--- config.mk ---
export PLATFORM = ihp-sg13g2
export DESIGN_NAME = pdl_array_flat
export DESIGN_NICKNAME = d
export VERILOG_FILES = /design/src/rtl/pdl_array_if.sv /design/src/rtl/pdl_array.sv /design/src/flat_wrapper.sv
export SDC_FILE = /design/constraint.sdc
export NUM_CORES = 1
export LEC_CHECK = 0
export ABC_AREA = 1
export BUFFER_PORTS_ARGS = -buffer_cell sg13g2_buf_4
export CORE_UTILIZATION = 45
export CTS_CLUSTER_DIAMETER = 100
export DETAILED_ROUTE_END_ITERATION = 16
export PLACE_DENSITY = 0.66
export REMOVE_ABC_BUFFERS = 1
export SLEW_MARGIN = 20
export SYNTH_ARGS = -nofsm -noshare
export SYNTH_HDL_FRONTEND = slang
export SYNTH_SLANG_ARGS = --single-unit
--- constraint.sdc ---
create_clock -name clk_1ms -period 1.9 [get_ports clk_1ms]
set_input_delay 0.38 -clock clk_1ms [delete_from_list [all_inputs] [get_ports clk_1ms]]
set_output_delay 0.38 -clock clk_1ms [all_outputs]
set_load 0.02 [all_outputs]
--- src/rtl/pdl_array_if.sv ---
// Paddle array bus: per-paddle buttons, freeze and scan position in;
// paddle centres, hit flags and hit colour out.
`timescale 1ns/1ps
interface pdl_array_if #(parameter int NUM_PDL = 2);
  logic [NUM_PDL-1:0]    btn_up;
  logic [NUM_PDL-1:0]    btn_dn;
  logic                  freeze;
  logic [9:0]            x;
  logic [9:0]            y;
  logic [10*NUM_PDL-1:0] x_pdl;
  logic [10*NUM_PDL-1:0] y_pdl;
  logic [NUM_PDL-1:0]    pdl_on;
  logic                  any_on;
  logic [11:0]           rgb_pdl;

  modport master (output btn_up, btn_dn, freeze, x, y,
                  input  x_pdl, y_pdl, pdl_on, any_on, rgb_pdl);
  modport slave  (input  btn_up, btn_dn, freeze, x, y,
                  output x_pdl, y_pdl, pdl_on, any_on, rgb_pdl);
endinterface

--- src/rtl/pdl_array.sv ---
// Array of independently driven paddles: button sync, IDLE/SLOW/FAST
// acceleration FSM, clamped vertical motion and per-pixel hit/colour.
`timescale 1ns/1ps
module pdl_lane #(
    parameter int IDX        = 0,
    parameter int H_ACTIVE   = 640,
    parameter int V_ACTIVE   = 480,
    parameter int PDL_W      = 16,
    parameter int PDL_H      = 80,
    parameter int EDGE_GAP   = 20,
    parameter int LANE_GAP   = 64,
    parameter int SPEED_SLOW = 1,
    parameter int SPEED_FAST = 4,
    parameter int HOLD_TICKS = 100
) (
    input  logic       clk_1ms,
    input  logic       reset,
    input  logic       btn_up,
    input  logic       btn_dn,
    input  logic       freeze,
    input  logic [9:0] x,
    input  logic [9:0] y,
    output logic [9:0] x_pdl,
    output logic [9:0] y_pdl,
    output logic       pdl_on
);
    localparam int XC_I = (IDX % 2 == 0) ? EDGE_GAP + PDL_W/2 + LANE_GAP*(IDX/2)
                                         : H_ACTIVE - (EDGE_GAP + PDL_W/2 + LANE_GAP*(IDX/2));
    localparam logic [10:0] XC    = 11'(XC_I);
    localparam logic [10:0] HW    = 11'(PDL_W/2);
    localparam logic [10:0] HH    = 11'(PDL_H/2);
    localparam logic [10:0] Y_MIN = 11'(PDL_H/2);
    localparam logic [10:0] Y_MAX = 11'(V_ACTIVE - PDL_H/2);
    localparam logic [10:0] Y_RST = 11'(V_ACTIVE/2);
    localparam int CW = ($clog2(HOLD_TICKS+1) > 8) ? $clog2(HOLD_TICKS+1) : 8;
    // Counter value on the last SLOW tick: entry step plus HOLD_TICKS-1 held ticks.
    localparam logic [CW-1:0] CNT_LAST = CW'(HOLD_TICKS-2);

    typedef enum logic [1:0] {IDLE, SLOW, FAST} state_t;
    typedef enum logic [1:0] {D_NONE, D_UP, D_DN} dir_t;

    logic [1:0]    up_ff, dn_ff;
    logic          up_s, dn_s;
    dir_t          dir, cur_dir;
    state_t        state;
    logic [CW-1:0] cnt;
    logic [10:0]   y_q, spd, y_up, y_dn;
    logic          at_lim;

    always_ff @(posedge clk_1ms or posedge reset) begin
        if (reset) begin
            up_ff <= 2'b11;
            dn_ff <= 2'b11;
        end else begin
            up_ff <= {up_ff[0], btn_up};
            dn_ff <= {dn_ff[0], btn_dn};
        end
    end

    assign up_s = ~up_ff[1];
    assign dn_s = ~dn_ff[1];

    always_comb begin
        dir = D_NONE;
        if (up_s && !dn_s)      dir = D_UP;
        else if (dn_s && !up_s) dir = D_DN;
        spd    = (state == FAST && dir == cur_dir) ? 11'(SPEED_FAST) : 11'(SPEED_SLOW);
        y_up   = (y_q >= Y_MIN + spd) ? y_q - spd : Y_MIN;
        y_dn   = (y_q + spd <= Y_MAX) ? y_q + spd : Y_MAX;
        // Pushing against a limit freezes the whole lane, not just y.
        at_lim = (dir == D_UP && y_q == Y_MIN) || (dir == D_DN && y_q == Y_MAX);
    end

    always_ff @(posedge clk_1ms or posedge reset) begin
        if (reset) begin
            state   <= IDLE;
            cur_dir <= D_NONE;
            cnt     <= '0;
            y_q     <= Y_RST;
        end else if (!freeze && !at_lim) begin
            if (dir == D_NONE) begin
                state <= IDLE;
            end else begin
                y_q     <= (dir == D_UP) ? y_up : y_dn;
                cur_dir <= dir;
                if (state == IDLE || dir != cur_dir) begin
                    state <= SLOW;
                    cnt   <= '0;
                end else if (state == SLOW) begin
                    cnt <= cnt + 1'b1;
                    if (cnt == CNT_LAST) state <= FAST;
                end
            end
        end
    end

    assign x_pdl  = XC[9:0];
    assign y_pdl  = y_q[9:0];
    assign pdl_on = ({1'b0, x} >= XC - HW) && ({1'b0, x} < XC + HW) &&
                    ({1'b0, y} >= y_q - HH) && ({1'b0, y} < y_q + HH);
endmodule

module pdl_array #(
    parameter int          NUM_PDL    = 2,
    parameter int          H_ACTIVE   = 640,
    parameter int          V_ACTIVE   = 480,
    parameter int          PDL_W      = 16,
    parameter int          PDL_H      = 80,
    parameter int          EDGE_GAP   = 20,
    parameter int          LANE_GAP   = 64,
    parameter int          SPEED_SLOW = 1,
    parameter int          SPEED_FAST = 4,
    parameter int          HOLD_TICKS = 100,
    parameter logic [47:0] PALETTE    = 48'hF0F_0F0_00F_F00
) (
    input logic        clk_1ms,
    input logic        reset,
    pdl_array_if.slave bus
);
    logic [NUM_PDL-1:0][9:0] xp, yp;
    logic [NUM_PDL-1:0]      on;
    logic [11:0]             rgb;

    for (genvar i = 0; i < NUM_PDL; i++) begin : g_lane
        pdl_lane #(
            .IDX(i), .H_ACTIVE(H_ACTIVE), .V_ACTIVE(V_ACTIVE),
            .PDL_W(PDL_W), .PDL_H(PDL_H), .EDGE_GAP(EDGE_GAP), .LANE_GAP(LANE_GAP),
            .SPEED_SLOW(SPEED_SLOW), .SPEED_FAST(SPEED_FAST), .HOLD_TICKS(HOLD_TICKS)
        ) u_lane (
            .clk_1ms(clk_1ms),
            .reset  (reset),
            .btn_up (bus.btn_up[i]),
            .btn_dn (bus.btn_dn[i]),
            .freeze (bus.freeze),
            .x      (bus.x),
            .y      (bus.y),
            .x_pdl  (xp[i]),
            .y_pdl  (yp[i]),
            .pdl_on (on[i])
        );
    end

    // Descending scan so the lowest-index hit wins.
    always_comb begin
        rgb = '0;
        for (int i = NUM_PDL-1; i >= 0; i--)
            if (on[i]) rgb = PALETTE[12*i +: 12];
    end

    assign bus.x_pdl   = xp;
    assign bus.y_pdl   = yp;
    assign bus.pdl_on  = on;
    assign bus.any_on  = |on;
    assign bus.rgb_pdl = rgb;
endmodule

--- src/flat_wrapper.sv ---
// flat-port wrapper written by rule: the top's interface ports become plain ports
module pdl_array_flat 
#(
    parameter int          NUM_PDL    = 2,
    parameter int          H_ACTIVE   = 640,
    parameter int          V_ACTIVE   = 480,
    parameter int          PDL_W      = 16,
    parameter int          PDL_H      = 80,
    parameter int          EDGE_GAP   = 20,
    parameter int          LANE_GAP   = 64,
    parameter int          SPEED_SLOW = 1,
    parameter int          SPEED_FAST = 4,
    parameter int          HOLD_TICKS = 100,
    parameter logic [47:0] PALETTE    = 48'hF0F_0F0_00F_F00
)
  (clk_1ms, reset, bus_btn_up, bus_btn_dn, bus_freeze, bus_x, bus_y, bus_x_pdl, bus_y_pdl, bus_pdl_on, bus_any_on, bus_rgb_pdl);
  pdl_array_if #(.NUM_PDL(NUM_PDL)) bus_i ();
  input logic clk_1ms;
  input logic reset;
  input wire logic [$bits(bus_i.btn_up)-1:0] bus_btn_up;
  input wire logic [$bits(bus_i.btn_dn)-1:0] bus_btn_dn;
  input wire logic [$bits(bus_i.freeze)-1:0] bus_freeze;
  input wire logic [$bits(bus_i.x)-1:0] bus_x;
  input wire logic [$bits(bus_i.y)-1:0] bus_y;
  output wire logic [$bits(bus_i.x_pdl)-1:0] bus_x_pdl;
  output wire logic [$bits(bus_i.y_pdl)-1:0] bus_y_pdl;
  output wire logic [$bits(bus_i.pdl_on)-1:0] bus_pdl_on;
  output wire logic [$bits(bus_i.any_on)-1:0] bus_any_on;
  output wire logic [$bits(bus_i.rgb_pdl)-1:0] bus_rgb_pdl;
  assign bus_i.btn_up = bus_btn_up;
  assign bus_i.btn_dn = bus_btn_dn;
  assign bus_i.freeze = bus_freeze;
  assign bus_i.x = bus_x;
  assign bus_i.y = bus_y;
  assign bus_x_pdl = bus_i.x_pdl;
  assign bus_y_pdl = bus_i.y_pdl;
  assign bus_pdl_on = bus_i.pdl_on;
  assign bus_any_on = bus_i.any_on;
  assign bus_rgb_pdl = bus_i.rgb_pdl;
  pdl_array #(.NUM_PDL(NUM_PDL), .H_ACTIVE(H_ACTIVE), .V_ACTIVE(V_ACTIVE), .PDL_W(PDL_W), .PDL_H(PDL_H), .EDGE_GAP(EDGE_GAP), .LANE_GAP(LANE_GAP), .SPEED_SLOW(SPEED_SLOW), .SPEED_FAST(SPEED_FAST), .HOLD_TICKS(HOLD_TICKS), .PALETTE(PALETTE)) u_core (.clk_1ms(clk_1ms), .reset(reset), .bus(bus_i));
endmodule
# ---- Word-level counts from Yosys, hierarchy flattened
# Index checks and enable logic that the tools add are counted.
dict set report word_totals {
  ff_bits 54
  in_bits 27
  elab_cells 128
}
dict set report classes {
  n_addsub 12
  n_lt_le_gt_ge 12
  eq_ne 18
  muxes 26
  bitwise 6
  n_reduce_logical 42
}
# op n
set op_table {}
lappend op_table {{$mux W11} 6}
lappend op_table {{$mux W8} 4}
lappend op_table {{$mux W2} 12}
lappend op_table {{$add A11 B3 Y11} 2}
lappend op_table {{$add A11 B6 Y11 const B} 2}
lappend op_table {{$eq A11 B6 Y1 const B} 2}
lappend op_table {{$eq A11 B9 Y1 const B} 2}
lappend op_table {{$ge A10 B11 Y1} 2}
lappend op_table {{$ge A11 B7 Y1} 2}
lappend op_table {{$le A11 B9 Y1 const B} 2}
lappend op_table {{$lt A10 B11 Y1} 2}
lappend op_table {{$sub A11 B3 Y11} 2}
lappend op_table {{$sub A11 B6 Y11 const B} 2}
lappend op_table {{$logic_and A1 B1 Y1} 18}
lappend op_table {{$add A8 B1 Y8 const B} 2}
lappend op_table {{$eq A8 B7 Y1 const B} 2}
lappend op_table {{$add A6 B3 Y7 const A} 2}
lappend op_table {{$mux W12} 1}
lappend op_table {{$reduce_and A3 Y1} 4}
lappend op_table {{$reduce_bool A3 Y1} 4}
lappend op_table {{$ge A10 B10 Y1 const B} 1}
lappend op_table {{$ge A10 B5 Y1 const B} 1}
lappend op_table {{$lt A10 B10 Y1 const B} 1}
lappend op_table {{$lt A10 B6 Y1 const B} 1}
lappend op_table {{13 further kinds} 37}

# ---- Longest topological paths before layout
# Gate-level depths: netlist of run 1.
dict set report logic_depth {
  ltp_word 11
  mapped_depth 19
  ltp_nobuf 19
}

# ---- Modules after synthesis
# A second synthesis of run 1 with hierarchy kept.
dict set report unflattened {
  hier_cells 705
  area_unflattened_um2 8086.4
}
# module instances cells_per_inst area_per_inst_um2
set by_module_without_submodules {}
lappend by_module_without_submodules {{pdl_lane (u_core.g_lane[1].u_lane)} 1 347 4009.7}
lappend by_module_without_submodules {{pdl_lane (u_core.g_lane[0].u_lane)} 1 342 3949.7}
lappend by_module_without_submodules {pdl_array 1 16 127.0}

# ---- Least setup slack after synthesis of run 1
# No wires, ideal clock.
dict set report synth_timing {
  path_type {register -> output}
  from {register u_core.g_lane[0].u_lane.y_q[4]}
  to {output bus_pdl_on[0]}
  arrival_time_ps 1433
  required_ps 1520
  path_slack_ps 87
  path_stages_with_launch 17
  path_buffers 2
  cell_sequence {dfrbpq_1 buf_1 inv_1 nor2_1 nor2_1 nor2_1 inv_1 nor2_1 inv_1 o21ai_1 o21ai_1 nand2_1 nand4_1 a21oi_1 nand2_1 inv_1 buf_1}
}
dict set report synth_between {
  elab_chain_cells 4
  elab_cells_between_ends 6
  cone_classes {add/sub: 2; order compare: 2; reduce/logical: 2}
}
# element line
set synth_lines {}
lappend synth_lines {{start, declared} pdl_array.sv:47} ;# logic [10:0] y_q, spd, y_up, y_dn;
lappend synth_lines {{start signal, assigned} pdl_array.sv:84} ;# y_q <= (dir == D_UP) ? y_up : y_dn;
lappend synth_lines {{$sub A11 B6 Y11} pdl_array.sv:100} ;# ({1'b0, y} >= y_q - HH) && ({1'b0, y} < y_q + HH);
lappend synth_lines {{$ge A10 B11 Y1} pdl_array.sv:100}
lappend synth_lines {{$logic_and A1 B1 Y1} pdl_array.sv:99} ;# assign pdl_on = ({1'b0, x} >= XC - HW) && ({1'b0, x} < XC + HW) &&
lappend synth_lines {{$logic_and A1 B1 Y1 *} pdl_array.sv:100}
lappend synth_lines {{end, declared} flat_wrapper.sv:27} ;# output wire logic [$bits(bus_i.pdl_on)-1:0] bus_pdl_on;
# Every way passes the cells marked *; elsewhere a longest branch is shown, timed or not.

# ---- Final worst setup path of run 1
dict set report layout_timing {
  from {register u_core.g_lane[0].u_lane.y_q[4]}
  to {output bus_rgb_pdl[10]}
}
dict set report layout_between {
  elab_chain_cells 5
  elab_cells_between_ends 7
  cone_classes {add/sub: 2; order compare: 2; mux: 1; reduce/logical: 2}
}
# element line
set layout_lines {}
lappend layout_lines {{$sub A11 B6 Y11} pdl_array.sv:100}
lappend layout_lines {{$ge A10 B11 Y1} pdl_array.sv:100}
lappend layout_lines {{$logic_and A1 B1 Y1} pdl_array.sv:99}
lappend layout_lines {{$logic_and A1 B1 Y1 *} pdl_array.sv:100}
lappend layout_lines {{$mux W12 *} pdl_array.sv:147} ;# if (on[i]) rgb = PALETTE[12*i +: 12];
lappend layout_lines {{end, declared} flat_wrapper.sv:29} ;# output wire logic [$bits(bus_i.rgb_pdl)-1:0] bus_rgb_pdl;
# Marked as above.

==> flow_summary_export.csv, run 1 <==
group,metric,value,unit
outcome,status,"finished with violations",
outcome,failed_checks,"negative setup slack",
min_path,min_path_type,"register to register",
floorplanning,die-area,28570,µm²
synthesis,post_synth_inst_count,715,
sta,tightestPinTransition,265.5,ps
final_layout,final_core_utilization,0.5424,
drt,drt-initial-drc-count,258,
sta,slew_viol_final,0,
critical_path,crit_path_cell_trace,"buf_4 > nor2_2 > buf_1 > nor2_1 > inv_1 > o21ai_1 > a21oi_2 > nor3_2 > o21ai_1 > a21oi_1 > nand2_2 > inv_2 > buf_4",
final_layout,num-nets-final,850,
synthesis,synth.lib_cells_used.distinct,30,
drt,vias,4545,
job,maxCapViolations,0,
global_route,gr-total-overflow,0,
critical_path,critPathSlowestCell,"sg13g2_dfrbpq_2",
synthesis,synth_xor_xnor_area_share,0.05566,
clock_tree,cts_tree,"done",
clock_tree,cts.reportedPaths.clkPinSlew,50,ps
synthesis,synth_compound_area_frac,0.1231,
drt,route.metal4.wl,617,µm
clock_tree,clock_sinks,54,
synthesis,mappedNetlistArea,8085,µm²
placed_design,finalWeightedCongestion,0.5291,
floorplanning,well_tap_count,0,
floorplanning,initial_utilization,0.4580,
clock_tree,clockBufferDepth,2,
synthesis,post_synth_mux_area_share,0.004489,
floorplanning,number_of_rows_created_at_floorplan,35,
drt,drt-wirelength-per-cell,20.25,µm
critical_path,ws_path_type,"register to primary output",
critical_path,timing.critical_path.arrival,1550,ps
power,sw_ratio,0.3793,
power,p_comb_frac,0.512,
sta,pins_over_their_fanout_limit,0,
drt,drt_drc_violations_left,0,
critical_path,critical_path.max_fanout,5,
floorplanning,placeableCoreArea,17650,µm²
power,power_density,529.2,nW/µm²
critical_path,required,1520,ps
final_layout,flow.area_growth_from_synthesis,18.45,%
sta,final_critical_path_setup_slack,-30.57,ps
critical_path,worst-r2r-cell-count,15,
synthesis,yosys_register_bits,54,
power,power.leakage,543.3,nW
placed_design,place.detailed.hpwl,13350,µm
power,net_switching_power_figure,1.922,mW
final_layout,antennaDiodeCount,0,
drt,detailroute.wirelength.metal3,7448,µm
final_layout,drive_above_1_share,0.1883,
floorplanning,die_height,169.0,µm
drt,wirelength_metal2,8559,µm
clock_tree,cts.root.buffer_cell,"sg13g2_buf_4",
sta,skew,8.886,ps
power,overall_power,5.068,mW
critical_path,critical-path-max-stage-delay,210,ps
placed_design,placement.io_buffers,55,
drt,detailedRoute.firstPassIterationCount,5,
global_route,grt_start_max_net_pins,9,
global_route,number_of_global_route_vias_before_repair,4485,
clock_tree,tritoncts.num_buffers,9,
global_route,grt.total_usage,0.07967,
floorplanning,fp.dieW,169.0,µm
power,clock_power_share,0.084,
sta,final.min_clock_period,1931,ps
critical_path,end_kind,"primary output",
floorplanning,ios,82,
synthesis,yosys_warnings,1,
synthesis,dominant_combinational_cell_family_by_area_after_synthesis,"simple AND/OR/NAND/NOR gates",
synthesis,post_synth_and_or_nand_nor_area_fraction,0.3465,
placed_design,dpl_worst_slack,-27.27,ps
drt,detail_route.vias_per_cell,5.522,
drt,routed_wirelength,16670,µm
sta,rsz0062_at_grt,"true",
min_path,min_delay_path_depth,0,
sta,setup-violations-final,6,
global_route,antenna_violations_before_repair,0,
sta,final-hold-violation-count,0,
synthesis,synth.avg_cell_area,11.31,µm²
synthesis,synth_sequential_area_ratio,0.3272,
critical_path,setup.worst_path.start_class,"register",
power,p_int,3.145,mW
clock_tree,hold_bufs_at_cts,0,
power,vdd_drop_max,0.02231,V
sta,timing.final.crit_share,1.016,
clock_tree,htree_levels,3,
sta,timing.slew.headroom,0.8941,
clock_tree,worstSkewPairLatency,230,ps
power,seq_power_share,0.404,
sta,clock.fmax,0.5180,GHz
drt,final_antenna_net_count,0,
sta,whs,196.8,ps
global_route,global_route_wire_length_before_repair,27060,µm
cells in the final DEF (no fill, tap or decap):
cell,count
sg13g2_inv_1,94
sg13g2_dfrbpq_2,11
sg13g2_nor2b_1,4
sg13g2_xnor2_1,31
sg13g2_nor2b_2,2
sg13g2_nand2_1,120
sg13g2_buf_4,61
sg13g2_and3_1,2
sg13g2_nor2_1,80
sg13g2_nor3_1,17
sg13g2_nand3b_1,1
sg13g2_buf_8,7
sg13g2_a22oi_1,14
sg13g2_dfrbpq_1,43
sg13g2_o21ai_1,44
sg13g2_nor4_1,9
sg13g2_a21oi_1,42
sg13g2_buf_2,12
sg13g2_nand2_2,20
sg13g2_nand3_1,34
sg13g2_tiehi,7
sg13g2_a21o_1,2
sg13g2_inv_2,10
sg13g2_nor2_2,22
sg13g2_nand4_1,14
sg13g2_inv_4,4
sg13g2_a221oi_1,1
sg13g2_nor3_2,4
sg13g2_buf_1,78
sg13g2_tielo,17
sg13g2_nand2b_1,12
sg13g2_a21oi_2,2
sg13g2_mux2_1,2
power groups by stage:
stage | clock network, mW | registers [mW] | logic [mW]
after CTS | 0.444 | 2.04 | 2.48
after detailed placement | 0 | 2.04 | 2.33
final | 0.424 | 2.05 | 2.60
after floorplan | 0 | 2.12 | 1.48
after global placement | 0 | 2.03 | 2.29
after global routing | 0.476 | 2.07 | 2.89
final timing paths:
kind,startpoint,end,slack (ps)
hold reg to reg,u_core.g_lane[1].u_lane.up_ff[0],u_core.g_lane[1].u_lane.up_ff[1],200
hold / removal,u_core.g_lane[1].u_lane.up_ff[0],u_core.g_lane[1].u_lane.up_ff[1],200
setup reg to reg,u_core.g_lane[0].u_lane.up_ff[1],u_core.g_lane[0].u_lane.y_q[0],170
min in group asynchronous,reset,u_core.g_lane[1].u_lane.y_q[0],500
setup / recovery,u_core.g_lane[0].u_lane.y_q[4],bus_rgb_pdl[10],-30
max in group asynchronous,reset,u_core.g_lane[0].u_lane.cnt[6],900
state kept, by name (all words and copies together), names as in the netlist:
register                      count
u_core.g_lane.u_lane.state        4
u_core.g_lane.u_lane.up_ff        4
u_core.g_lane.u_lane.cur_dir      4
u_core.g_lane.u_lane.y_q         22
u_core.g_lane.u_lane.dn_ff        4
u_core.g_lane.u_lane.cnt         16
routing by layer:
layer | vias to the layer above | track usage | share of wire
Metal1 | 2458 | - | -
Metal2 | 1968 | 0.1969 | 0.51
Metal3 | 116 | 0.1289 | 0.45
Metal4 | 3 | 0.0003205 | 0.037
Metal5 | - | 0 | 0.0025
cell type report:
type	count	area [µm²]
fill	1092	8078
multi-input combinational	479	4384
sequential	54	2665
timing repair buffer	149	1595
inverter	106	616.9
tie	24	174.2
clock buffer	9	130.6
clock inverter	2	10.89
Yosys cell counts:
library cell     instances  area (µm²)
sg13g2_mux2_1            2       36.29
sg13g2_nor2_1           95       689.5
sg13g2_nor2b_2           1       12.70
sg13g2_nand2_2          12       130.6
sg13g2_nor3_2            3       48.99
sg13g2_nor2b_1           5       45.36
sg13g2_nand2b_1         12       108.9
sg13g2_nand3_1          34       308.4
sg13g2_buf_4             2       29.03
sg13g2_tiehi             1       7.258
sg13g2_nand4_1          14       152.4
sg13g2_nor4_1            9       97.98
sg13g2_tielo             1       7.258
sg13g2_nor2_2            7       76.20
sg13g2_a21oi_2           1       14.52
sg13g2_o21ai_1          44       399.2
sg13g2_buf_2             5       45.36
sg13g2_and3_1            2       25.40
sg13g2_nor3_1           18       163.3
sg13g2_a21o_1            2       25.40
sg13g2_a21oi_1          43       390.1
sg13g2_buf_1            67       486.3
sg13g2_nand3b_1          1       12.70
sg13g2_dfrbpq_1         54        2645
sg13g2_inv_1           104       566.1
sg13g2_a221oi_1          1       14.52
sg13g2_xnor2_1          31       450.0
sg13g2_a22oi_1          14       151.9
sg13g2_inv_2             2       14.52
sg13g2_nand2_1         128       929.0
stage by stage:
stage                     instances  area, µm²  TNS (ps)
final                           823       9576    -177.4
after global routing            823       9576     -1609
after CTS                       804       9315    -199.5
after detailed placement        780       8938    -133.6
after global placement          780       8938    -78.04
after floorplan                 663       7684    -685.2
critical path: cells and delay by family, from the launching register on:
family          cells  cell delay (ps)
compound gates      4              370
simple gates        4              320
flops               1              210
buf+inv             5              410
what timing repair did:
item	4_1_cts	5_1_grt
setup buffers	13	19
resized for setup	45	27
pin swaps	14	17
endpoints found under the setup margin	11	35
cells by family (layout without fill, tap and decap cells):
kind of cell | count (synthesis) | count (layout)
buffers and inverters | 180 | 266
other | 2 | 24
AO/OA/AOI/OAI | 105 | 105
multiplexers | 2 | 2
flip-flops | 54 | 54
AND/OR/NAND/NOR | 341 | 341
XOR/XNOR | 31 | 31
No activity file was read; power rests on OpenSTA's default activity.
==> run 2, diff against run 1 <==
- CORE_MARGIN: unset -> 25
- GPL_ROUTABILITY_DRIVEN: unset -> 1
- TNS_END_PERCENT: unset -> 50
==> run 2 against run 1 <==
Net effect: the flow still finishes with violations (negative setup slack); power down 0.95%; worst hold slack better by 0.91 ps; setup slack better by 2.1 ps; cell area down 1.1%; critical path depth unchanged; routed wire length up 1.9%; final cell count down 1.1%; fmax up 0.11%; sequential power about the same; clock skew up 2.5 ps; utilization down 0.58 points; critical path type unchanged; largest cell class unchanged; highest routed layer is now Metal4.
==> flow_summary_export.csv, run 2 (synthesis gave the netlist of run 1 again) <==
group,metric,value,unit
outcome,status,"finished with violations",
outcome,failed_checks,"negative setup slack",
final_layout,layout.cell_area.non_filler,9475,µm²
power,net_switching_power_figure,1.899,mW
global_route,grt_util_metal3,0.1127,
sta,slew_viol_final,0,
final_layout,antennaDiodeCount,0,
min_path,min_path_type,"register to register",
global_route,use_metal4,0.0005316,
critical_path,setup.worst_path.start_class,"register",
sta,tightestPinTransition,270.5,ps
clock_tree,worstSkewPairLatency,240,ps
clock_tree,cts.reportedPaths.clkPinSlew,50,ps
clock_tree,clockBufferDepth,2,
global_route,antenna_violations_before_repair,0,
power,p_int,3.120,mW
drt,drt-initial-drc-count,227,
placed_design,finalWeightedCongestion,0.5709,
clock_tree,clock_sinks,54,
global_route,gr-total-overflow,0,
critical_path,ws_path_type,"register to primary output",
final_layout,largest-register,"u_core.g_lane.u_lane.y_q",
final_layout,num-nets-final,841,
final_layout,flow.area_growth_from_synthesis,17.19,%
sta,skew,11.37,ps
drt,detail_route.vias_per_cell,5.544,
global_route,globalRoute.busiestLayer,"Metal2",
final_layout,mostFrequentLayoutCell,"sg13g2_nand2_1",
power,clock_power_share,0.086,
drt,drt-wirelength-per-cell,20.87,µm
placed_design,placed_area,8950,µm²
floorplanning,initial_utilization,0.4580,
sta,clock.fmax,0.5185,GHz
global_route,groute.layer.metal2.usage,0.1631,
sta,setup-violations-final,10,
sta,setup_total_negative_slack,-197.0,ps
power,power.leakage,546.6,nW
drt,detailedRoute.firstPassIterationCount,5,
floorplanning,die_height,184.0,µm
final_layout,layout.cells.most_common_list,"sg13g2_nand2_1, sg13g2_inv_1, sg13g2_nor2_1, sg13g2_buf_1, sg13g2_buf_4",
critical_path,required,1520,ps
sta,whs,197.7,ps
clock_tree,htree_levels,3,
global_route,grt.total_usage,0.06774,
drt,routed_wirelength,16990,µm
final_layout,top_regs,"u_core.g_lane.u_lane.y_q x22, u_core.g_lane.u_lane.cnt x16",
sta,timing.final.crit_share,1.015,
placed_design,place.detailed.hpwl,14020,µm
critical_path,timing.critical_path.arrival,1550,ps
sta,final.min_clock_period,1929,ps
clock_tree,hold_bufs_at_cts,0,
power,p_comb_frac,0.508,
placed_design,dpl_worst_slack,-61.63,ps
final_layout,drive_above_1_share,0.1916,
power,power_density,529.8,nW/µm²
placed_design,placement.io_buffers,55,
clock_tree,tritoncts.num_buffers,9,
floorplanning,die-area,33870,µm²
power,sw_ratio,0.3783,
critical_path,critical_path.max_fanout,5,
power,vdd_drop_max,0.008393,V
global_route,global_route_wire_length_before_repair,27190,µm
sta,final-hold-violation-count,0,
floorplanning,well_tap_count,0,
drt,final_antenna_net_count,0,
clock_tree,cts.root.buffer_cell,"sg13g2_buf_4",
drt,vias,4513,
sta,final_critical_path_setup_slack,-28.51,ps
floorplanning,fp.dieW,184.0,µm
job,maxCapViolations,0,
drt,drt_drc_violations_left,0,
sta,timing.slew.headroom,0.8921,
sta,rsz0062_at_grt,"true",
final_layout,largest_register_ff_count,22,
sta,pins_over_their_fanout_limit,0,
global_route,grt_start_max_net_pins,9,
power,seq_power_share,0.406,
floorplanning,number_of_rows_created_at_floorplan,35,
global_route,number_of_global_route_vias_before_repair,4540,
critical_path,end_kind,"primary output",
clock_tree,cts_tree,"done",
floorplanning,placeableCoreArea,17650,µm²
floorplanning,ios,82,
==> run 2: cell types whose count changed in the layout (fill, tap and decap cells not counted), moves of 3 or more <==
cell,change
sg13g2_nor2_1,-3
sg13g2_inv_1,+3
sg13g2_buf_1,-7
sg13g2_nor2_2,+3
sg13g2_buf_8,-3
==> run 2: per-stage QoR <==
stage | util | total power [mW] | instances
global placement | 0.5070 | 4.340 | 782
CTS | 0.5286 | 4.976 | 803
finish | 0.5367 | 5.020 | 814
floorplan | - | 3.600 | 663
global route | 0.5367 | 5.399 | 814
detailed placement | 0.5070 | 4.380 | 782
==> run 2: what timing repair did <==
action,in CTS,in global routing
resized for setup,50,21
endpoints found under the setup margin,11,35
hold endpoints to repair,0,0
setup buffers,10,11
cloned,0,0
pin swaps,12,18
==> run 2: cell type report <==
class / instances / area (µm²)
clock buffers: 9 / 130.6
clock inverters: 2 / 10.89
fillers: 1094 / 8179
inverters: 106 / 604.2
multi-input cells: 479 / 4398
flip-flops and latches: 54 / 2669
tie cells: 24 / 174.2
repair buffers: 140 / 1488
==> run 2: worst max-delay path, cell delays in order, from the launching register on <==
cell and delay [ps]:
sg13g2_dfrbpq_2 220, sg13g2_inv_1 60, sg13g2_nor2_2 60, sg13g2_buf_1 70, sg13g2_nor2_1 120, sg13g2_inv_1 70
sg13g2_o21ai_1 110, sg13g2_a21oi_2 90, sg13g2_nor3_2 80, sg13g2_o21ai_1 70, sg13g2_a21oi_1 90, sg13g2_nand2_2 80
sg13g2_inv_2 70, sg13g2_buf_4 120
==> run 2: final timing paths <==
kind	to	start	cells past startpoint	slack (ps)
worst max-delay path	bus_rgb_pdl[8]	u_core.g_lane[0].u_lane.y_q[3]	13	-30
worst max register to register	u_core.g_lane[0].u_lane.y_q[1]	u_core.g_lane[0].u_lane.up_ff[1]	14	170
min in group asynchronous	u_core.g_lane[1].u_lane.cnt[7]	reset	3	550
worst min register to register	u_core.g_lane[1].u_lane.dn_ff[1]	u_core.g_lane[1].u_lane.dn_ff[0]	0	200
max in group asynchronous	u_core.g_lane[1].u_lane.y_q[10]	reset	4	1040
worst min-delay path	u_core.g_lane[1].u_lane.dn_ff[1]	u_core.g_lane[1].u_lane.dn_ff[0]	0	200
==> run 2: routing by layer <==
layer | vias up | share of wire | wire (µm)
Metal5 | - | 0 | 0
Metal4 | 0 | 0.035 | 601
Metal3 | 112 | 0.46 | 7802
Metal2 | 1963 | 0.51 | 8585
Metal1 | 2438 | - | -
==> run 2: power by group through the flow <==
stage	Sequential, mW	Combinational [mW]	Clock, mW
2_1_floorplan	2.12	1.48	0
3_3_place_gp	2.03	2.31	0
3_5_place_dp	2.03	2.35	0
4_1_cts	2.03	2.49	0.449
5_1_grt	2.06	2.85	0.488
6_report	2.04	2.55	0.431
==> run 3, diff against run 2 <==
- SETUP_SLACK_MARGIN: unset -> 0.1
==> run 3 against run 2 <==
Net effect: the flow still finishes with violations (negative setup slack); sequential share of layout area shrank 0.56 points; register-to-register slack is essentially flat; non-clock buffer count rose by 16; critical endpoint is now bus_any_on; largest cell class unchanged.
==> flow_summary_export.csv, run 3 (synthesis gave the netlist of run 1 again) <==
group,metric,value,unit
drt,vias,4593,
critical_path,ff2ff_setup_slack,180,ps
final_layout,layout_filler_cell_count,1098,
final_layout,flow.area_growth_from_synthesis,19.82,%
sta,timing.final.crit_share,1.014,
critical_path,required,1520,ps
critical_path,crit-reg2reg-capture,"u_core.g_lane[1].u_lane.y_q[2]",
final_layout,top_regs,"u_core.g_lane.u_lane.y_q x22, u_core.g_lane.u_lane.cnt x16",
min_path,hold_path.startpoint,"u_core.g_lane[1].u_lane.dn_ff[0]",
drt,detailedRoute.firstPassIterationCount,5,
clock_tree,cts_tree,"done",
critical_path,crit_path_cell_trace,"inv_1 > nor2_2 > nor2_2 > buf_2 > buf_2 > xnor2_1 > a22oi_1 > o21ai_1 > nand2_1 > nand2_1 > o21ai_1 > a21oi_1 > nand2_2 > buf_2 > nand2_2 > buf_8",
sta,rsz0062_at_grt,"true",
critical_path,regToRegStartpoint,"u_core.g_lane[1].u_lane.up_ff[1]",
outcome,status,"finished with violations",
clock_tree,tritoncts.num_buffers,9,
drt,final_antenna_net_count,0,
sta,clock.fmax,0.5188,GHz
floorplanning,number_of_rows_created_at_floorplan,35,
clock_tree,clockBufferDepth,2,
floorplanning,die-area,33870,µm²
sta,tightestPinTransition,285.1,ps
final_layout,num-nets-final,857,
critical_path,crit_top_cell,"sg13g2_buf_2",
sta,final-hold-violation-count,0,
floorplanning,placeableCoreArea,17650,µm²
floorplanning,fp.dieW,184.0,µm
final_layout,mostFrequentLayoutCell,"sg13g2_nand2_1",
critical_path,ws_path_type,"register to primary output",
critical_path,timing.critical_path.arrival,1550,ps
final_layout,largest_register_ff_count,22,
placed_design,place.detailed.hpwl,14020,µm
drt,detail_route.vias_per_cell,5.534,
final_layout,antennaDiodeCount,0,
sta,whs,197.7,ps
min_path,min_delay_path_depth,0,
sta,final_critical_path_setup_slack,-27.41,ps
power,power_density,530.7,nW/µm²
clock_tree,hold_bufs_at_cts,0,
job,maxCapViolations,0,
drt,drt-wirelength-per-cell,20.94,µm
final_layout,layout.cells.most_common_list,"sg13g2_nand2_1, sg13g2_inv_1, sg13g2_buf_1, sg13g2_nor2_1, sg13g2_buf_4",
sta,setup-violations-final,10,
power,power.leakage,533.9,nW
drt,route.metal4.wl,652,µm
critical_path,worstPathBufferInverterCount,5,
critical_path,critical-path-max-stage-delay,190,ps
drt,wirelength_metal2,8865,µm
global_route,number_of_global_route_vias_before_repair,4540,
final_layout,largest-register,"u_core.g_lane.u_lane.y_q",
min_path,timing.hold.worst_endpoint,"u_core.g_lane[1].u_lane.dn_ff[1]",
power,vdd_drop_max,0.007267,V
placed_design,finalWeightedCongestion,0.5709,
sta,setup_total_negative_slack,-205.5,ps
clock_tree,cts.reportedPaths.clkPinSlew,60,ps
clock_tree,worstSkewPairLatency,240,ps
global_route,gr-total-overflow,0,
drt,drt_drc_violations_left,0,
clock_tree,clock_sinks,54,
critical_path,worst-r2r-cell-count,17,
min_path,min_path_type,"register to register",
critical_path,critical_path.max_fanout,2,
final_layout,drive_above_1_share,0.2241,
sta,final.min_clock_period,1927,ps
final_layout,multi_input_area,4463,µm²
critical_path,critPathSlowestCell,"sg13g2_dfrbpq_2",
sta,slew_viol_final,0,
global_route,antenna_violations_before_repair,0,
global_route,global_route_wire_length_before_repair,27190,µm
floorplanning,ios,82,
floorplanning,well_tap_count,0,
global_route,grt.total_usage,0.06774,
power,overall_power,5.141,mW
clock_tree,cts.root.buffer_cell,"sg13g2_buf_4",
critical_path,path_delay_family,"buffers and inverters",
sta,pins_over_their_fanout_limit,0,
global_route,grt_start_max_net_pins,9,
drt,drt-initial-drc-count,270,
floorplanning,initial_utilization,0.4580,
critical_path,end_kind,"primary output",
floorplanning,die_height,184.0,µm
final_layout,register_area,2674,µm²
critical_path,setup.worst_path.start_class,"register",
clock_tree,htree_levels,3,
sta,skew,12.17,ps
drt,detailroute.wirelength.metal3,7863,µm
placed_design,placement.io_buffers,55,
outcome,failed_checks,"negative setup slack",
sta,timing.slew.headroom,0.8863,
drt,routed_wirelength,17380,µm
## run 3: cell count changes in the layout (fill, tap and decap cells not counted), moves of 8 or more
| cell | delta |
|---|---|
| sg13g2_buf_2 | +8 |
| sg13g2_nand2_2 | +14 |
| sg13g2_nand2_1 | -14 |
| sg13g2_buf_1 | +8 |
## run 3: layout make-up
| cell class | count | share of cell area |
|---|---|---|
| multi-input combinational | 479 | 0.4608 |
| clock buffer | 9 | 0.01349 |
| timing repair buffer | 156 | 0.1680 |
| clock inverter | 2 | 0.001124 |
| sequential | 54 | 0.2761 |
| tie | 24 | 0.01798 |
| inverter | 106 | 0.06256 |
## run 3: report_power, final
| group | switching, mW | internal (mW) |
|---|---|---|
| combinational | 1.55 | 1.12 |
| clock | 0.251 | 0.178 |
| sequential | 0.154 | 1.89 |
## run 3: routing by layer
| layer | up-vias | share of wire | track usage |
|---|---|---|---|
| Metal3 | 118 | 0.45 | 0.1127 |
| Metal5 | - | 0 | 0 |
| Metal2 | 2008 | 0.51 | 0.1631 |
| Metal1 | 2467 | - | - |
| Metal4 | 0 | 0.038 | 0.0005316 |
## run 3: worst max-delay path by stage
| stage | slack, ps | startpoint | end | cells after the start |
|---|---|---|---|---|
| 2_1_floorplan | -80 | u_core.g_lane[0].u_lane.y_q[4] | bus_pdl_on[0] | 14 |
| 3_3_place_gp | -10 | bus_y[1] | bus_rgb_pdl[2] | 17 |
| 3_5_place_dp | -60 | bus_y[1] | bus_rgb_pdl[3] | 17 |
| 4_1_cts | -20 | u_core.g_lane[1].u_lane.y_q[0] | bus_any_on | 16 |
| 5_1_grt | -190 | u_core.g_lane[1].u_lane.y_q[4] | bus_any_on | 15 |
| 6_report | -30 | u_core.g_lane[1].u_lane.y_q[4] | bus_any_on | 16 |
## run 3: per-stage QoR
| step | cell area (µm²) | setup WS, ps | util | std cells |
|---|---|---|---|---|
| after floorplan | 7684 | -79.09 | - | 663 |
| after global placement | 8950 | -10.65 | 0.5070 | 782 |
| after detailed placement | 8950 | -61.63 | 0.5070 | 782 |
| after CTS | 9331 | -23.16 | 0.5286 | 803 |
| after global routing | 9687 | -194.8 | 0.5487 | 830 |
| final | 9687 | -27.41 | 0.5487 | 830 |
## run 3: repair_timing
action | in CTS | in global routing
pin swaps | 12 | 30
gates resized for setup | 50 | 51
setup buffers | 10 | 27
setup endpoints to repair | 11 | 41
endpoints found under the hold margin | 0 | 0
